===== src/rtl/fft_slave_iter.sv =====
// fft_slave_iter
// ---------------------------------------------------------------------------
// Iterative radix-2 decimation-in-time FFT bus slave. It collects N complex
// samples, transforms them in place with one time-shared butterfly, and
// returns N complex bins in natural order.
//
// Bus handshake (sel/ack):
//   The master raises sel and holds it for the whole transaction. The first
//   sel edge in IDLE and the next N-1 edges each capture one s_data_in word.
//   No back-pressure exists on either side. Every cycle ack is high,
//   s_data_out carries one valid bin, bins 0..N-1 in order. When ack is low,
//   s_data_out is forced to zero. Dropping sel before the last bin abandons
//   the transaction on the next edge. After the last bin the block parks in
//   DONE until sel goes low for at least one cycle.
//
// Parameters:
//   LOG2N  log2 of the point count (3 -> 8 points, 4 -> 16 points)
//   DW     width of each real/imag component (12..24)
//   SCALE  1 = arithmetic shift right by one after every stage
//
// Ports:
//   clk         rising-edge clock
//   rst         synchronous active-high reset
//   sel         slave select, held high for a transaction
//   inv         1 = inverse transform, sampled on the first sel edge
//   s_data_in   sample word {re, im}, signed components
//   ack         registered result-valid
//   s_data_out  registered result word {re, im}
//   busy        high from the first captured sample until DONE
//   state_dbg   current FSM state (IDLE=0 LOAD=1 CALC=2 OUT=3 DONE=4)
// ---------------------------------------------------------------------------
module fft_slave_iter #(
  parameter int LOG2N = 3,
  parameter int DW    = 16,
  parameter int SCALE = 0
) (
  input  logic            clk,
  input  logic            rst,
  input  logic            sel,
  input  logic            inv,
  input  logic [2*DW-1:0] s_data_in,
  output logic            ack,
  output logic [2*DW-1:0] s_data_out,
  output logic            busy,
  output logic [2:0]      state_dbg
);

  localparam int N  = 1 << LOG2N;
  // Product width: DW-bit sample times 18-bit twiddle, plus one bit for the
  // sum of two products.
  localparam int PW = DW + 19;

  localparam logic [LOG2N-1:0] LAST_IDX   = '1;
  localparam logic [LOG2N-1:0] LAST_BFLY  = {1'b0, {(LOG2N-1){1'b1}}};
  localparam logic [LOG2N-1:0] ONE_IDX    = {{(LOG2N-1){1'b0}}, 1'b1};
  localparam logic [2:0]       LAST_STAGE = 3'(LOG2N - 1);

  typedef enum logic [2:0] {
    S_IDLE = 3'd0,
    S_LOAD = 3'd1,
    S_CALC = 3'd2,
    S_OUT  = 3'd3,
    S_DONE = 3'd4
  } state_t;

  state_t state;
  state_t state_nx;

  // cnt is the sample index in LOAD, the butterfly index j in CALC and the
  // output bin index in OUT.
  logic [LOG2N-1:0] cnt;
  logic [2:0]       stage;
  logic             inv_r;

  logic signed [DW-1:0] mem_re [N];
  logic signed [DW-1:0] mem_im [N];

  // Butterfly datapath signals
  logic [LOG2N-1:0]     lo_mask;
  logic [LOG2N-1:0]     p_addr;
  logic [LOG2N-1:0]     q_addr;
  logic [2:0]           tw_idx;
  logic signed [17:0]   wr;
  logic signed [17:0]   wi;
  logic signed [17:0]   sin_v;
  logic signed [DW-1:0] xr;
  logic signed [DW-1:0] xi;
  logic signed [DW-1:0] yr;
  logic signed [DW-1:0] yi;
  logic signed [PW-1:0] yr_e;
  logic signed [PW-1:0] yi_e;
  logic signed [PW-1:0] wr_e;
  logic signed [PW-1:0] wi_e;
  logic signed [PW-1:0] pr;
  logic signed [PW-1:0] pi;
  logic signed [DW-1:0] tr;
  logic signed [DW-1:0] ti;
  logic signed [DW-1:0] sum_r;
  logic signed [DW-1:0] sum_i;
  logic signed [DW-1:0] dif_r;
  logic signed [DW-1:0] dif_i;
  logic signed [DW-1:0] ar;
  logic signed [DW-1:0] ai;
  logic signed [DW-1:0] br;
  logic signed [DW-1:0] bi;

  // Bit-reversed load address so the in-place DIT passes yield natural order.
  function automatic logic [LOG2N-1:0] bitrev(input logic [LOG2N-1:0] v);
    logic [LOG2N-1:0] r;
    for (int i = 0; i < LOG2N; i++) begin
      r[i] = v[LOG2N-1-i];
    end
    return r;
  endfunction

  // Q2.16 twiddle table for 16 points; 8 points uses the even entries.
  function automatic logic signed [17:0] tw_cos(input logic [2:0] i);
    case (i)
      3'd0:    return 18'sd65536;
      3'd1:    return 18'sd60547;
      3'd2:    return 18'sd46341;
      3'd3:    return 18'sd25080;
      3'd4:    return 18'sd0;
      3'd5:    return -18'sd25080;
      3'd6:    return -18'sd46341;
      default: return -18'sd60547;
    endcase
  endfunction

  function automatic logic signed [17:0] tw_sin(input logic [2:0] i);
    case (i)
      3'd0:    return 18'sd0;
      3'd1:    return 18'sd25080;
      3'd2:    return 18'sd46341;
      3'd3:    return 18'sd60547;
      3'd4:    return 18'sd65536;
      3'd5:    return 18'sd60547;
      3'd6:    return 18'sd46341;
      default: return 18'sd25080;
    endcase
  endfunction

  // -------------------------------------------------------------------------
  // Next-state logic
  // -------------------------------------------------------------------------
  always_comb begin
    state_nx = state;
    case (state)
      S_IDLE: begin
        if (sel) state_nx = S_LOAD;
      end
      S_LOAD: begin
        if (!sel)                 state_nx = S_IDLE;
        else if (cnt == LAST_IDX) state_nx = S_CALC;
      end
      S_CALC: begin
        if (!sel) state_nx = S_IDLE;
        else if (cnt == LAST_BFLY && stage == LAST_STAGE) state_nx = S_OUT;
      end
      S_OUT: begin
        if (!sel)                 state_nx = S_IDLE;
        else if (cnt == LAST_IDX) state_nx = S_DONE;
      end
      S_DONE: begin
        if (!sel) state_nx = S_IDLE;
      end
      default: state_nx = S_IDLE;
    endcase
  end

  // -------------------------------------------------------------------------
  // State, counters and registered outputs
  // -------------------------------------------------------------------------
  always_ff @(posedge clk) begin
    if (rst) begin
      state      <= S_IDLE;
      cnt        <= '0;
      stage      <= '0;
      inv_r      <= 1'b0;
      ack        <= 1'b0;
      s_data_out <= '0;
      busy       <= 1'b0;
    end else begin
      state      <= state_nx;
      ack        <= 1'b0;
      s_data_out <= '0;
      busy       <= (state_nx == S_LOAD) || (state_nx == S_CALC) ||
                    (state_nx == S_OUT);
      case (state)
        S_IDLE: begin
          if (sel) begin
            inv_r <= inv;
            cnt   <= ONE_IDX;
          end
        end
        S_LOAD: begin
          // Wraps to zero after the last sample, ready for butterfly 0.
          cnt   <= cnt + 1'b1;
          stage <= '0;
        end
        S_CALC: begin
          if (cnt == LAST_BFLY) begin
            cnt   <= '0;
            stage <= stage + 1'b1;
          end else begin
            cnt <= cnt + 1'b1;
          end
        end
        S_OUT: begin
          // Gated by sel so an abort clears the outputs on the same edge.
          ack        <= sel;
          s_data_out <= sel ? {mem_re[cnt], mem_im[cnt]} : '0;
          cnt        <= cnt + 1'b1;
        end
        default: ;
      endcase
    end
  end

  assign state_dbg = state;

  // -------------------------------------------------------------------------
  // Butterfly addressing. p keeps the low s bits of j, inserts a zero at bit
  // s and shifts the rest up; q is p with bit s set (q = p + h).
  // The 16-point twiddle index is (j mod h) << (3 - s) for either size.
  // -------------------------------------------------------------------------
  always_comb begin
    lo_mask = ~({LOG2N{1'b1}} << stage);
    p_addr  = ((cnt & ~lo_mask) << 1) | (cnt & lo_mask);
    q_addr  = p_addr | (ONE_IDX << stage);
    tw_idx  = 3'({3'b000, cnt & lo_mask} << (3'd3 - stage));
  end

  // -------------------------------------------------------------------------
  // Butterfly arithmetic: t = y * W (full precision, floor >>> 16), then
  // a = x + t, b = x - t wrapped to DW bits, optionally halved.
  // -------------------------------------------------------------------------
  always_comb begin
    xr    = mem_re[p_addr];
    xi    = mem_im[p_addr];
    yr    = mem_re[q_addr];
    yi    = mem_im[q_addr];
    wr    = tw_cos(tw_idx);
    sin_v = tw_sin(tw_idx);
    // Forward uses cos - j*sin, inverse uses cos + j*sin.
    wi    = inv_r ? sin_v : -sin_v;

    yr_e  = PW'(yr);
    yi_e  = PW'(yi);
    wr_e  = PW'(wr);
    wi_e  = PW'(wi);
    pr    = yr_e * wr_e - yi_e * wi_e;
    pi    = yr_e * wi_e + yi_e * wr_e;
    tr    = DW'(pr >>> 16);
    ti    = DW'(pi >>> 16);

    sum_r = xr + tr;
    sum_i = xi + ti;
    dif_r = xr - tr;
    dif_i = xi - ti;

    if (SCALE != 0) begin
      ar = sum_r >>> 1;
      ai = sum_i >>> 1;
      br = dif_r >>> 1;
      bi = dif_i >>> 1;
    end else begin
      ar = sum_r;
      ai = sum_i;
      br = dif_r;
      bi = dif_i;
    end
  end

  // -------------------------------------------------------------------------
  // Sample memory: register file, two combinational reads, two writes per
  // cycle. Contents are not reset; every transaction rewrites all N entries
  // before they are read.
  // -------------------------------------------------------------------------
  always_ff @(posedge clk) begin
    if (!rst && sel) begin
      case (state)
        S_IDLE: begin
          mem_re[0] <= s_data_in[2*DW-1:DW];
          mem_im[0] <= s_data_in[DW-1:0];
        end
        S_LOAD: begin
          mem_re[bitrev(cnt)] <= s_data_in[2*DW-1:DW];
          mem_im[bitrev(cnt)] <= s_data_in[DW-1:0];
        end
        S_CALC: begin
          mem_re[p_addr] <= ar;
          mem_im[p_addr] <= ai;
          mem_re[q_addr] <= br;
          mem_im[q_addr] <= bi;
        end
        default: ;
      endcase
    end
  end

endmodule


===== config.mk =====
export PLATFORM = asap7
export DESIGN_NAME = fft_slave_iter
export DESIGN_NICKNAME = d
export VERILOG_FILES = /design/src/rtl/fft_slave_iter.sv
export SDC_FILE = /design/constraint.sdc
export NUM_CORES = 2
export LEC_CHECK = 0
export CAP_MARGIN = 15
export CORE_ASPECT_RATIO = 0.6
export CORE_MARGIN = 1.2
export CORE_UTILIZATION = 35
export CORNER = TC
export CTS_CLUSTER_SIZE = 28
export DETAILED_ROUTE_END_ITERATION = 10
export DONT_BUFFER_PORTS = 1
export PLACE_DENSITY_LB_ADDON = 0.12
export SLEW_MARGIN = 30
export SYNTH_ARGS = -nofsm -noshare
export SYNTH_HDL_FRONTEND = slang
export SYNTH_SLANG_ARGS = --single-unit

===== constraint.sdc =====
# times in ps, capacitances in fF
create_clock -name clk -period 1910 [get_ports clk]
set_clock_uncertainty 10 [all_clocks]
set_input_delay 95.5 -clock clk [delete_from_list [all_inputs] [get_ports clk]]
set_output_delay 95.5 -clock clk [all_outputs]
set_load 2 [all_outputs]

===== asap7_excerpts/config.mk =====
# From asap7/config.mk (excerpt)
# A value set with ?= is a default, which the design's own settings replace.
export DONT_USE_CELLS          = *x1p*_ASAP7* *xp*_ASAP7*
export DONT_USE_CELLS          += SDF* ICG*
export IO_PLACER_H             ?= M4
export IO_PLACER_V             ?= M5
export MIN_ROUTING_LAYER       ?= M2
export MIN_CLK_ROUTING_LAYER   ?= M4
export MAX_ROUTING_LAYER       ?= M7

===== asap7_excerpts/tech.lef =====
# From asap7/lef/asap7_tech_1x_201209.lef (excerpt)
LAYER M2
  TYPE ROUTING ;
  DIRECTION HORIZONTAL ;
  WIDTH 0.018 ;
  PITCH 0.045 0.036 ;
END M2
LAYER M3
  TYPE ROUTING ;
  DIRECTION VERTICAL ;
  PITCH 0.036 ;
  WIDTH 0.018 ;
END M3
LAYER M4
  TYPE ROUTING ;
  DIRECTION HORIZONTAL ;
  PITCH 0.048 ;
  WIDTH 0.024 ;
END M4
LAYER M5
  TYPE ROUTING ;
  DIRECTION VERTICAL ;
  PITCH 0.048 ;
  WIDTH 0.024 ;
END M5
LAYER M6
  TYPE ROUTING ;
  DIRECTION HORIZONTAL ;
  PITCH 0.064 ;
  WIDTH 0.032 ;
END M6
LAYER M7
  TYPE ROUTING ;
  DIRECTION VERTICAL ;
  PITCH 0.064 ;
  WIDTH 0.032 ;
  TYPE ROUTING ;
  DIRECTION VERTICAL ;
END M7
# From asap7/lef/asap7sc7p5t_28_R_1x_220121a.lef (excerpt)
SITE asap7sc7p5t
  CLASS CORE ;
  SIZE 0.054 BY 0.270 ;
END asap7sc7p5t

===== asap7_excerpts/setRC.tcl =====
# From asap7/setRC.tcl (excerpt)
# kohm/um and fF/um, for estimates until the routed wires are extracted.
set_layer_rc -layer M2 -resistance 4.62311E-02 -capacitance 1.84542E-01
set_layer_rc -layer M3 -resistance 3.63251E-02 -capacitance 1.53955E-01
set_layer_rc -layer M4 -resistance 2.03083E-02 -capacitance 1.89434E-01
set_layer_rc -layer M5 -resistance 1.93005E-02 -capacitance 1.71593E-01
set_layer_rc -layer M6 -resistance 1.18619E-02 -capacitance 1.76146E-01
set_layer_rc -layer M7 -resistance 1.25311E-02 -capacitance 1.47030E-01
set_wire_rc -signal -resistance 3.23151E-02 -capacitance 1.73323E-01
set_wire_rc -clock -resistance 5.13971E-02 -capacitance 1.44549E-01

===== asap7_excerpts/cells.lib =====
/* An excerpt, not the whole library; the values are those that the flow read. Cells: for some kinds
   of gate, the type with the most instances after synthesis. Some cells of the worst setup path
   after synthesis are included. Delay tables are given for some arcs of that path, cut to the rows
   and columns near its slews and loads. Where several tables fit an arc's edges, the slowest sets
   its delay; tables that set no delay on this path are left out. All files have the units and
   conditions of the first. Everything else is left out. */
/* asap7/lib/NLDM/asap7sc7p5t_AO_RVT_TT_nldm_211120.lib.gz */
library (asap7sc7p5t_AO_RVT_TT_nldm_211120) {
  delay_model : table_lookup;
  capacitive_load_unit (1,ff);
  leakage_power_unit : "1pW";
  time_unit : "1ps";
  voltage_unit : "1V";
  nom_temperature : 25;
  nom_voltage : 0.7;
  operating_conditions (PVT_0P7V_25C) {
    process : 1;
    temperature : 25;
    voltage : 0.7;
  }
  lu_table_template (delay_template_7x7_x1) {
    variable_1 : input_net_transition;
    variable_2 : total_output_net_capacitance;
  }
  cell (AO32x1_ASAP7_75t_R) {
    area : 0.11664;
    pin (Y) {
      direction : output;
      function : "(A1 * A2 * A3) + (B1 * B2)";
      timing () {
        related_pin : "A1";
        timing_sense : positive_unate;
        timing_type : combinational;
        when : "(A2 * A3 * B1 * !B2)";
        cell_fall (delay_template_7x7_x1) {
          index_1 ("10, 20");
          index_2 ("1.44, 2.88, 5.76");
          values ( \
            "31.2992, 36.9718, 46.9975", \
            "33.7406, 39.4078, 49.4308" \
          );
        }
      }
    }
    pin (A1) {
      direction : input;
      capacitance : 0.502399;
    }
    pin (A2) {
      direction : input;
      capacitance : 0.416872;
    }
    pin (A3) {
      direction : input;
      capacitance : 0.465327;
    }
    pin (B1) {
      direction : input;
      capacitance : 0.443051;
    }
    pin (B2) {
      direction : input;
      capacitance : 0.401133;
    }
  }
}
/* asap7/lib/NLDM/asap7sc7p5t_INVBUF_RVT_TT_nldm_220122.lib.gz */
library (asap7sc7p5t_INVBUF_RVT_TT_nldm_211120) {
  lu_table_template (delay_template_7x7_x1) {
    variable_1 : input_net_transition;
    variable_2 : total_output_net_capacitance;
  }
  cell (BUFx2_ASAP7_75t_R) {
    area : 0.0729;
    pin (Y) {
      direction : output;
      function : "A";
      timing () {
        related_pin : "A";
        timing_sense : positive_unate;
        timing_type : combinational;
        cell_rise (delay_template_7x7_x1) {
          index_1 ("10, 20, 40, 80");
          index_2 ("2.88, 5.76, 11.52");
          values ( \
            "22.2233, 28.3809, 39.8884", \
            "25.515, 31.5351, 43.0399", \
            "31.04, 37.1229, 48.6769", \
            "38.488, 44.615, 56.2311" \
          );
        }
      }
    }
    pin (A) {
      direction : input;
      capacitance : 0.534279;
    }
  }
  cell (INVx1_ASAP7_75t_R) {
    area : 0.04374;
    leakage_power () {
      value : 51.1588;
    }
    pin (Y) {
      direction : output;
      function : "!A";
    }
    pin (A) {
      direction : input;
      capacitance : 0.619928;
    }
  }
}
/* asap7/lib/NLDM/asap7sc7p5t_SEQ_RVT_TT_nldm_220123.lib */
library (asap7sc7p5t_SEQ_RVT_TT_nldm_220123) {
  lu_table_template (delay_template_7x7) {
    variable_1 : input_net_transition;
    variable_2 : total_output_net_capacitance;
  }
  cell (DFFHQNx1_ASAP7_75t_R) {
    area : 0.2916;
    pin (QN) {
      direction : output;
      function : "IQN";
      timing () {
        related_pin : "CLK";
        timing_sense : non_unate;
        timing_type : rising_edge;
        cell_rise (delay_template_7x7) {
          index_1 ("5, 10");
          index_2 ("1.44, 2.88, 5.76");
          values ( \
            "51.7585, 59.6949, 73.0025", \
            "53.4897, 61.4278, 74.7336" \
          );
        }
      }
    }
    pin (CLK) {
      direction : input;
      capacitance : 0.474736;
    }
    pin (D) {
      direction : input;
      capacitance : 0.558822;
    }
    ff (IQN,IQNN) {
      clocked_on : "CLK";
      next_state : "!D";
    }
  }
}
/* asap7/lib/NLDM/asap7sc7p5t_SIMPLE_RVT_TT_nldm_211120.lib.gz */
library (asap7sc7p5t_SIMPLE_RVT_TT_nldm_211120) {
  lu_table_template (delay_template_7x7_x1) {
    variable_1 : input_net_transition;
    variable_2 : total_output_net_capacitance;
  }
  cell (AND2x2_ASAP7_75t_R) {
    area : 0.08748;
    pin (Y) {
      direction : output;
      function : "(A * B)";
      timing () {
        related_pin : "A";
        timing_sense : positive_unate;
        timing_type : combinational;
        cell_fall (delay_template_7x7_x1) {
          index_1 ("40, 80, 160");
          index_2 ("1.44, 2.88, 5.76");
          values ( \
            "32.0602, 35.2617, 40.5906", \
            "42.0096, 45.4473, 51.0381", \
            "56.0245, 59.8294, 65.762" \
          );
        }
      }
    }
    pin (A) {
      direction : input;
      capacitance : 0.483326;
    }
    pin (B) {
      direction : input;
      capacitance : 0.526322;
    }
  }
  cell (FAx1_ASAP7_75t_R) {
    area : 0.20412;
    leakage_power () {
      value : 212.189;
    }
    pin (CON) {
      direction : output;
      function : "(!A * !B) + (!A * !CI) + (!B * !CI)";
    }
    pin (SN) {
      direction : output;
      function : "(A * B * !CI) + (A * !B * CI) + (!A * B * CI) + (!A * !B * !CI)";
    }
    pin (A) {
      direction : input;
      capacitance : 1.82696;
    }
    pin (B) {
      direction : input;
      capacitance : 1.99671;
    }
    pin (CI) {
      direction : input;
      capacitance : 1.49446;
    }
  }
  cell (NOR2x1_ASAP7_75t_R) {
    area : 0.08748;
    leakage_power () {
      value : 82.0628;
    }
    pin (Y) {
      direction : output;
      function : "(!A * !B)";
    }
    pin (A) {
      direction : input;
      capacitance : 1.00136;
    }
    pin (B) {
      direction : input;
      capacitance : 1.01718;
    }
  }
  cell (OR4x1_ASAP7_75t_R) {
    area : 0.10206;
    pin (Y) {
      direction : output;
      function : "(A) + (B) + (C) + (D)";
      timing () {
        related_pin : "D";
        timing_sense : positive_unate;
        timing_type : combinational;
        cell_fall (delay_template_7x7_x1) {
          index_1 ("10, 20, 40");
          index_2 ("0.72, 1.44");
          values ( \
            "37.6846, 41.7428", \
            "39.549, 43.6281", \
            "42.9612, 47.0284" \
          );
        }
      }
    }
    pin (A) {
      direction : input;
      capacitance : 0.596175;
    }
    pin (B) {
      direction : input;
      capacitance : 0.551855;
    }
    pin (C) {
      direction : input;
      capacitance : 0.547777;
    }
    pin (D) {
      direction : input;
      capacitance : 0.567232;
    }
  }
  cell (XNOR2x2_ASAP7_75t_R) {
    area : 0.16038;
    leakage_power () {
      value : 236.537;
    }
    pin (Y) {
      direction : output;
      function : "(A * B) + (!A * !B)";
    }
    pin (A) {
      direction : input;
      capacitance : 0.972655;
    }
    pin (B) {
      direction : input;
      capacitance : 0.940348;
    }
  }
}

* Cells and area after synthesis, for the excerpt's cell types
** Cells by type
- INVx1 :: count 1683, total area 73.614 µm²
- FAx1 :: count 859, total area 175.339 µm²
- NOR2x1 :: count 595, total area 52.051 µm²
- XNOR2x2 :: count 591, total area 94.785 µm²
- BUFx2 :: count 552, total area 40.241 µm²
- AND2x2 :: count 342, total area 29.918 µm²
- DFFHQNx1 :: count 300, total area 87.480 µm²
- AO32x1 :: count 54, total area 6.299 µm²
- OR4x1 :: count 28, total area 2.858 µm²
- other types (39) :: count 3616, total area 382.273 µm²
- total :: count 8620, total area 944.857 µm²

* Slew, load and delay along the worst setup path after synthesis
OpenSTA, ideal clock, no wires.
** Launch
- Path kind :: register to register
- Clock arrival at the launching flip-flop :: 0.0 ps
** Arc by arc
- DFFHQNx1 :: arc CLK -> QN, edge in and out rise -> rise, input transition 0.0 ps, fanout 3, load 2.14 fF, cell delay 53.9 ps
- BUFx2 :: arc A -> Y, edge in and out rise -> rise, input transition 30.8 ps, fanout 10, load 5.66 fF, cell delay 34.3 ps
- BUFx3 :: arc A -> Y, edge in and out rise -> rise, input transition 28.8 ps, fanout 10, load 6.33 fF, cell delay 30.1 ps
- BUFx2 :: arc A -> Y, edge in and out rise -> rise, input transition 23.0 ps, fanout 10, load 5.55 fF, cell delay 31.9 ps
- BUFx2 :: arc A -> Y, edge in and out rise -> rise, input transition 28.1 ps, fanout 10, load 5.60 fF, cell delay 33.5 ps
- BUFx2 :: arc A -> Y, edge in and out rise -> rise, input transition 28.5 ps, fanout 10, load 5.62 fF, cell delay 33.6 ps
- BUFx2 :: arc A -> Y, edge in and out rise -> rise, input transition 28.6 ps, fanout 10, load 5.43 fF, cell delay 33.2 ps
- BUFx2 :: arc A -> Y, edge in and out rise -> rise, input transition 27.8 ps, fanout 10, load 5.05 fF, cell delay 32.2 ps
- BUFx2 :: arc A -> Y, edge in and out rise -> rise, input transition 26.2 ps, fanout 10, load 5.25 fF, cell delay 32.2 ps
- BUFx2 :: arc A -> Y, edge in and out rise -> rise, input transition 27.0 ps, fanout 10, load 5.65 fF, cell delay 33.3 ps
- BUFx2 :: arc A -> Y, edge in and out rise -> rise, input transition 28.7 ps, fanout 10, load 5.96 fF, cell delay 34.4 ps
- AND3x1 :: arc B -> Y, edge in and out rise -> rise, input transition 30.0 ps, fanout 1, load 0.56 fF, cell delay 27.5 ps
- (+30 left out)
- AND2x2 :: arc A -> Y, edge in and out fall -> fall, input transition 57.0 ps, fanout 1, load 0.55 fF, cell delay 34.2 ps
- OR4x1 :: arc B -> Y, edge in and out fall -> fall, input transition 8.9 ps, fanout 1, load 0.57 fF, cell delay 34.3 ps
- OR4x1 :: arc D -> Y, edge in and out fall -> fall, input transition 13.0 ps, fanout 1, load 0.96 fF, cell delay 39.6 ps
- MAJx2 :: arc C -> Y, edge in and out fall -> fall, input transition 15.8 ps, fanout 2, load 1.79 fF, cell delay 31.3 ps
- MAJx2 :: arc C -> Y, edge in and out fall -> fall, input transition 13.7 ps, fanout 1, load 0.96 fF, cell delay 28.6 ps
- MAJx2 :: arc C -> Y, edge in and out fall -> fall, input transition 10.7 ps, fanout 4, load 2.98 fF, cell delay 32.7 ps
- AO32x1 :: arc A1 -> Y, edge in and out fall -> fall, input transition 17.5 ps, fanout 2, load 1.52 fF, cell delay 33.4 ps
- AOI211x1 :: arc C -> Y, edge in and out fall -> rise, input transition 17.1 ps, fanout 1, load 0.50 fF, cell delay 14.2 ps
- OR2x2 :: arc A -> Y, edge in and out rise -> rise, input transition 17.9 ps, fanout 4, load 3.11 fF, cell delay 27.0 ps
- XNOR2x2 :: arc B -> Y, edge in and out rise -> fall, input transition 18.1 ps, fanout 8, load 9.55 fF, cell delay 54.1 ps
- OAI22x1 :: arc B2 -> Y, edge in and out fall -> rise, input transition 38.4 ps, fanout 1, load 0.56 fF, cell delay 20.8 ps
- AO21x1 :: arc B -> Y, edge in and out rise -> rise, input transition 25.0 ps, fanout 1, load 0.56 fF, cell delay 18.8 ps
** At the end point
- Arrival time :: 1821.4 ps
- Data required time :: 1880.1 ps
- Path slack :: 58.7 ps

==> flow_summary_export.csv <==
group,metric,value,unit
cts,cts_max_level,1,
cts,cts-root-buf,"BUFx16f",
global_route,grtUsageTotal,15.5,%
routing,drc,0,
setup_path,crit_path_frequent_cell,"FAx1",
cts,clockBufferDepth,3,
sta,worstMarginPinSlew,257,ps
yosys,synthXorXnorAreaFrac,13.5,%
sta,finalHoldViolations,0,
die,ioPinCount,73,
routing,drt-pass1-iter-count,6,
flow_run,max_cap_viol_count,0,
place,dp_cells,8742,
global_route,grt.overflow.total,0,
sta,slew_headroom,19.6,%
place,portBuffers,0,
cts,cts.sinks,300,
sta,drv_slew,0,
yosys,syn_area,945,um2
yosys,yosysTopAreaCell,"FAx1",
routing,viasPerCell,9.16,
setup_path,crit_fanout,48,
yosys,synth-compound-area-share,20.8,%
sta,fin_crit_sh,99.1,%
routing,wl_per_cell,4.49,um
yosys,synth_flop_cell,"DFFHQNx1",
cells_and_area,drive_gt1_share,33.1,%
cts,clock_latency,101,ps
yosys,async_flop_share,0,%
routing,routed_wl,39.6,mm
die,rows,148,
setup_path,path_buf_inv,11,
sta,final.setup.tns,0,ps
yosys,yosys-top-cells-area,"FAx1 (19%), XNOR2x2 (10%), DFFHQNx1 (9.3%)",
yosys,synth_comb_area_leader,"simple AND/OR/NAND/NOR gates",
yosys,yosys.area_share.simple,22.9,%
setup_path,reg2reg_slack,18,ps
setup_path,critPathTopFamily,"adder cells",
yosys,avgSynthCellArea,0.110,um2
yosys,ys_seq_elements,300,
routing,drt_iter0_markers,2157,
cells_and_area,area.growth.synth_to_final,1.44,%
cts,cts_buffers,21,
cells_and_area,nets,9254,
die,die_area,0.00296,mm2
cts,cts_tree,"done",
place,dpl_cell_area,941,um2
yosys,syn_inst,8620,
routing,num_vias,80800,
setup_path,endpoint_kind,"flop",
yosys,synth_fp_nets,9515,
yosys,yosysSeqAreaShare,9.26,%
cells_and_area,antennaDiodeCount,0,
sta,period_needed,1892,ps
setup_path,cp.arrival,1962,ps
setup_path,crit_type,"flop to flop",
yosys,yosysMostFrequentCell,"INVx1",
global_route,grt_pass1_wl,52.3,mm
setup_path,slowest_stage,"FAx1",
yosys,yosys_warnings,1,
die,die_y,42.6,um
setup_path,critPathMaxStageDelay,112,ps
worst_hold_path,hold_path_class,"input pin to flop",
place,dp_hpwl,31.5,mm
cells_and_area,fillers,13400,
cells_and_area,fin_area,958,um2
sta,fmax,529,MHz
cts,path_clk_slew,16,ps
global_route,grt_start_max_net_pins,130,
die,initial_utilization,35.3,%
routing,antenna_left,0,
yosys,netlist_top_cells_count,"INVx1 (1683), FAx1 (859), NOR2x1 (595)",
die,coreArea,0.00268,mm2
yosys,ys_types,48,
setup_path,required,1980,ps
run_status,status,"complete, no violations",
place,gp_congestion,0.701,
yosys,synthAdderAreaFrac,21.3,%
global_route,grt_pass1_vias,65200,
setup_path,cp-start-kind,"flop",
sta,setup_violations,0,
cells_and_area,stdcell_count,8819,
die,die_w,69.5,um
yosys,synth_top_area_share,18.6,%
layout by cell type (no fill, tap or decap), types with 8 or more instances in the layout:
| cell | instances |
|---|---|
| NAND2x1 | 517 |
| OR2x2 | 324 |
| DFFHQNx1 | 294 |
| BUFx3 | 215 |
| AO22x1 | 43 |
| AO32x1 | 54 |
| AO211x2 | 10 |
| XOR2x2 | 200 |
| NAND3x1 | 8 |
| FAx1 | 859 |
| XNOR2x2 | 591 |
| OR4x1 | 28 |
| BUFx10 | 13 |
| AOI21x1 | 144 |
| AO21x1 | 564 |
| BUFx2 | 10 |
| BUFx6f | 47 |
| NOR2x1 | 595 |
| AND2x2 | 341 |
| INVx1 | 1678 |
| AOI211x1 | 22 |
| OA211x2 | 447 |
| OA31x2 | 9 |
| AOI22x1 | 14 |
| MAJx2 | 197 |
| OR3x1 | 322 |
| OA21x2 | 229 |
| AND3x1 | 252 |
| AO221x1 | 32 |
| OAI21x1 | 83 |
| OA22x2 | 52 |
| OAI22x1 | 34 |
| INVx2 | 8 |
| AND4x1 | 25 |
| BUFx24 | 22 |
| NOR3x1 | 11 |
state kept, by name (all words and copies together) (netlist names):
| register | count |
|---|---|
| mem_im | 128 |
| mem_re | 128 |
| s_data_out | 32 |
| cnt | 3 |
| stage | 3 |
| state_dbg | 3 |
| ack | 1 |
| busy | 1 |
| inv_r | 1 |
path summary, 6_finish.rpt:
path                     startpoint                      end  cells past startpoint
max reg2reg     cnt[0]$_SDFFE_PP0P_  mem_re[0][14]$_DFFE_PP_                     45
max             cnt[0]$_SDFFE_PP0P_  mem_re[0][14]$_DFFE_PP_                     45
min reg2reg  mem_re[0][1]$_DFFE_PP_   mem_re[0][1]$_DFFE_PP_                      1
min                             rst    stage[2]$_SDFFE_PP0P_                      2
final cells by class:
cell class,count,area [um2],area share [%]
clock buffer,31,11.0,1.15
clock inverter,6,1.05,0.110
inverter,1687,73.9,7.71
multi-input combinational,6065,742,77.4
sequential,300,87.6,9.14
tap,446,13.0,1.36
timing repair buffer,284,30.0,3.14
per-layer routing:
layer / wire [um] / global-route usage, %
M2: 16000 / 40.3
M3: 14600 / 23.5
M4: 8300 / 12.1
M5: 631 / 1.45
M6: 84 / 0.249
M7: 1 / 0
metrics by stage:
| step | utilization (%) | setup slack [ps] | hold slack (ps) |
|---|---|---|---|
| detailed placement | 35.1 | -8.74 | 47.6 |
| global placement | 35.1 | -10.6 | 47.8 |
| floorplan | - | 58.7 | 45.0 |
| global route | 35.8 | -4.01 | 10.6 |
| finish | 35.8 | 17.9 | 19.5 |
| CTS | 35.6 | 16.2 | 0.462 |
what timing repair did:
item                                   4_1_cts  5_1_grt
pin swaps                                    1       10
setup endpoints to repair                    8       74
setup buffers                                2       18
resized for setup                            1        9
hold buffers                                 2        0
endpoints found under the hold margin        3        0
cells by family after synthesis:
group / Yosys count
and+or+nand+nor: 2441
buffers and inverters: 2255
AOI/OAI and AO/OA: 1772
adders and majority gates: 1056
xor gates and xnor gates: 796
DFF: 300
Power is left out: the tool's default activity adds up to more than one toggle a clock period on the data nets, which glitch-free logic cannot reach.
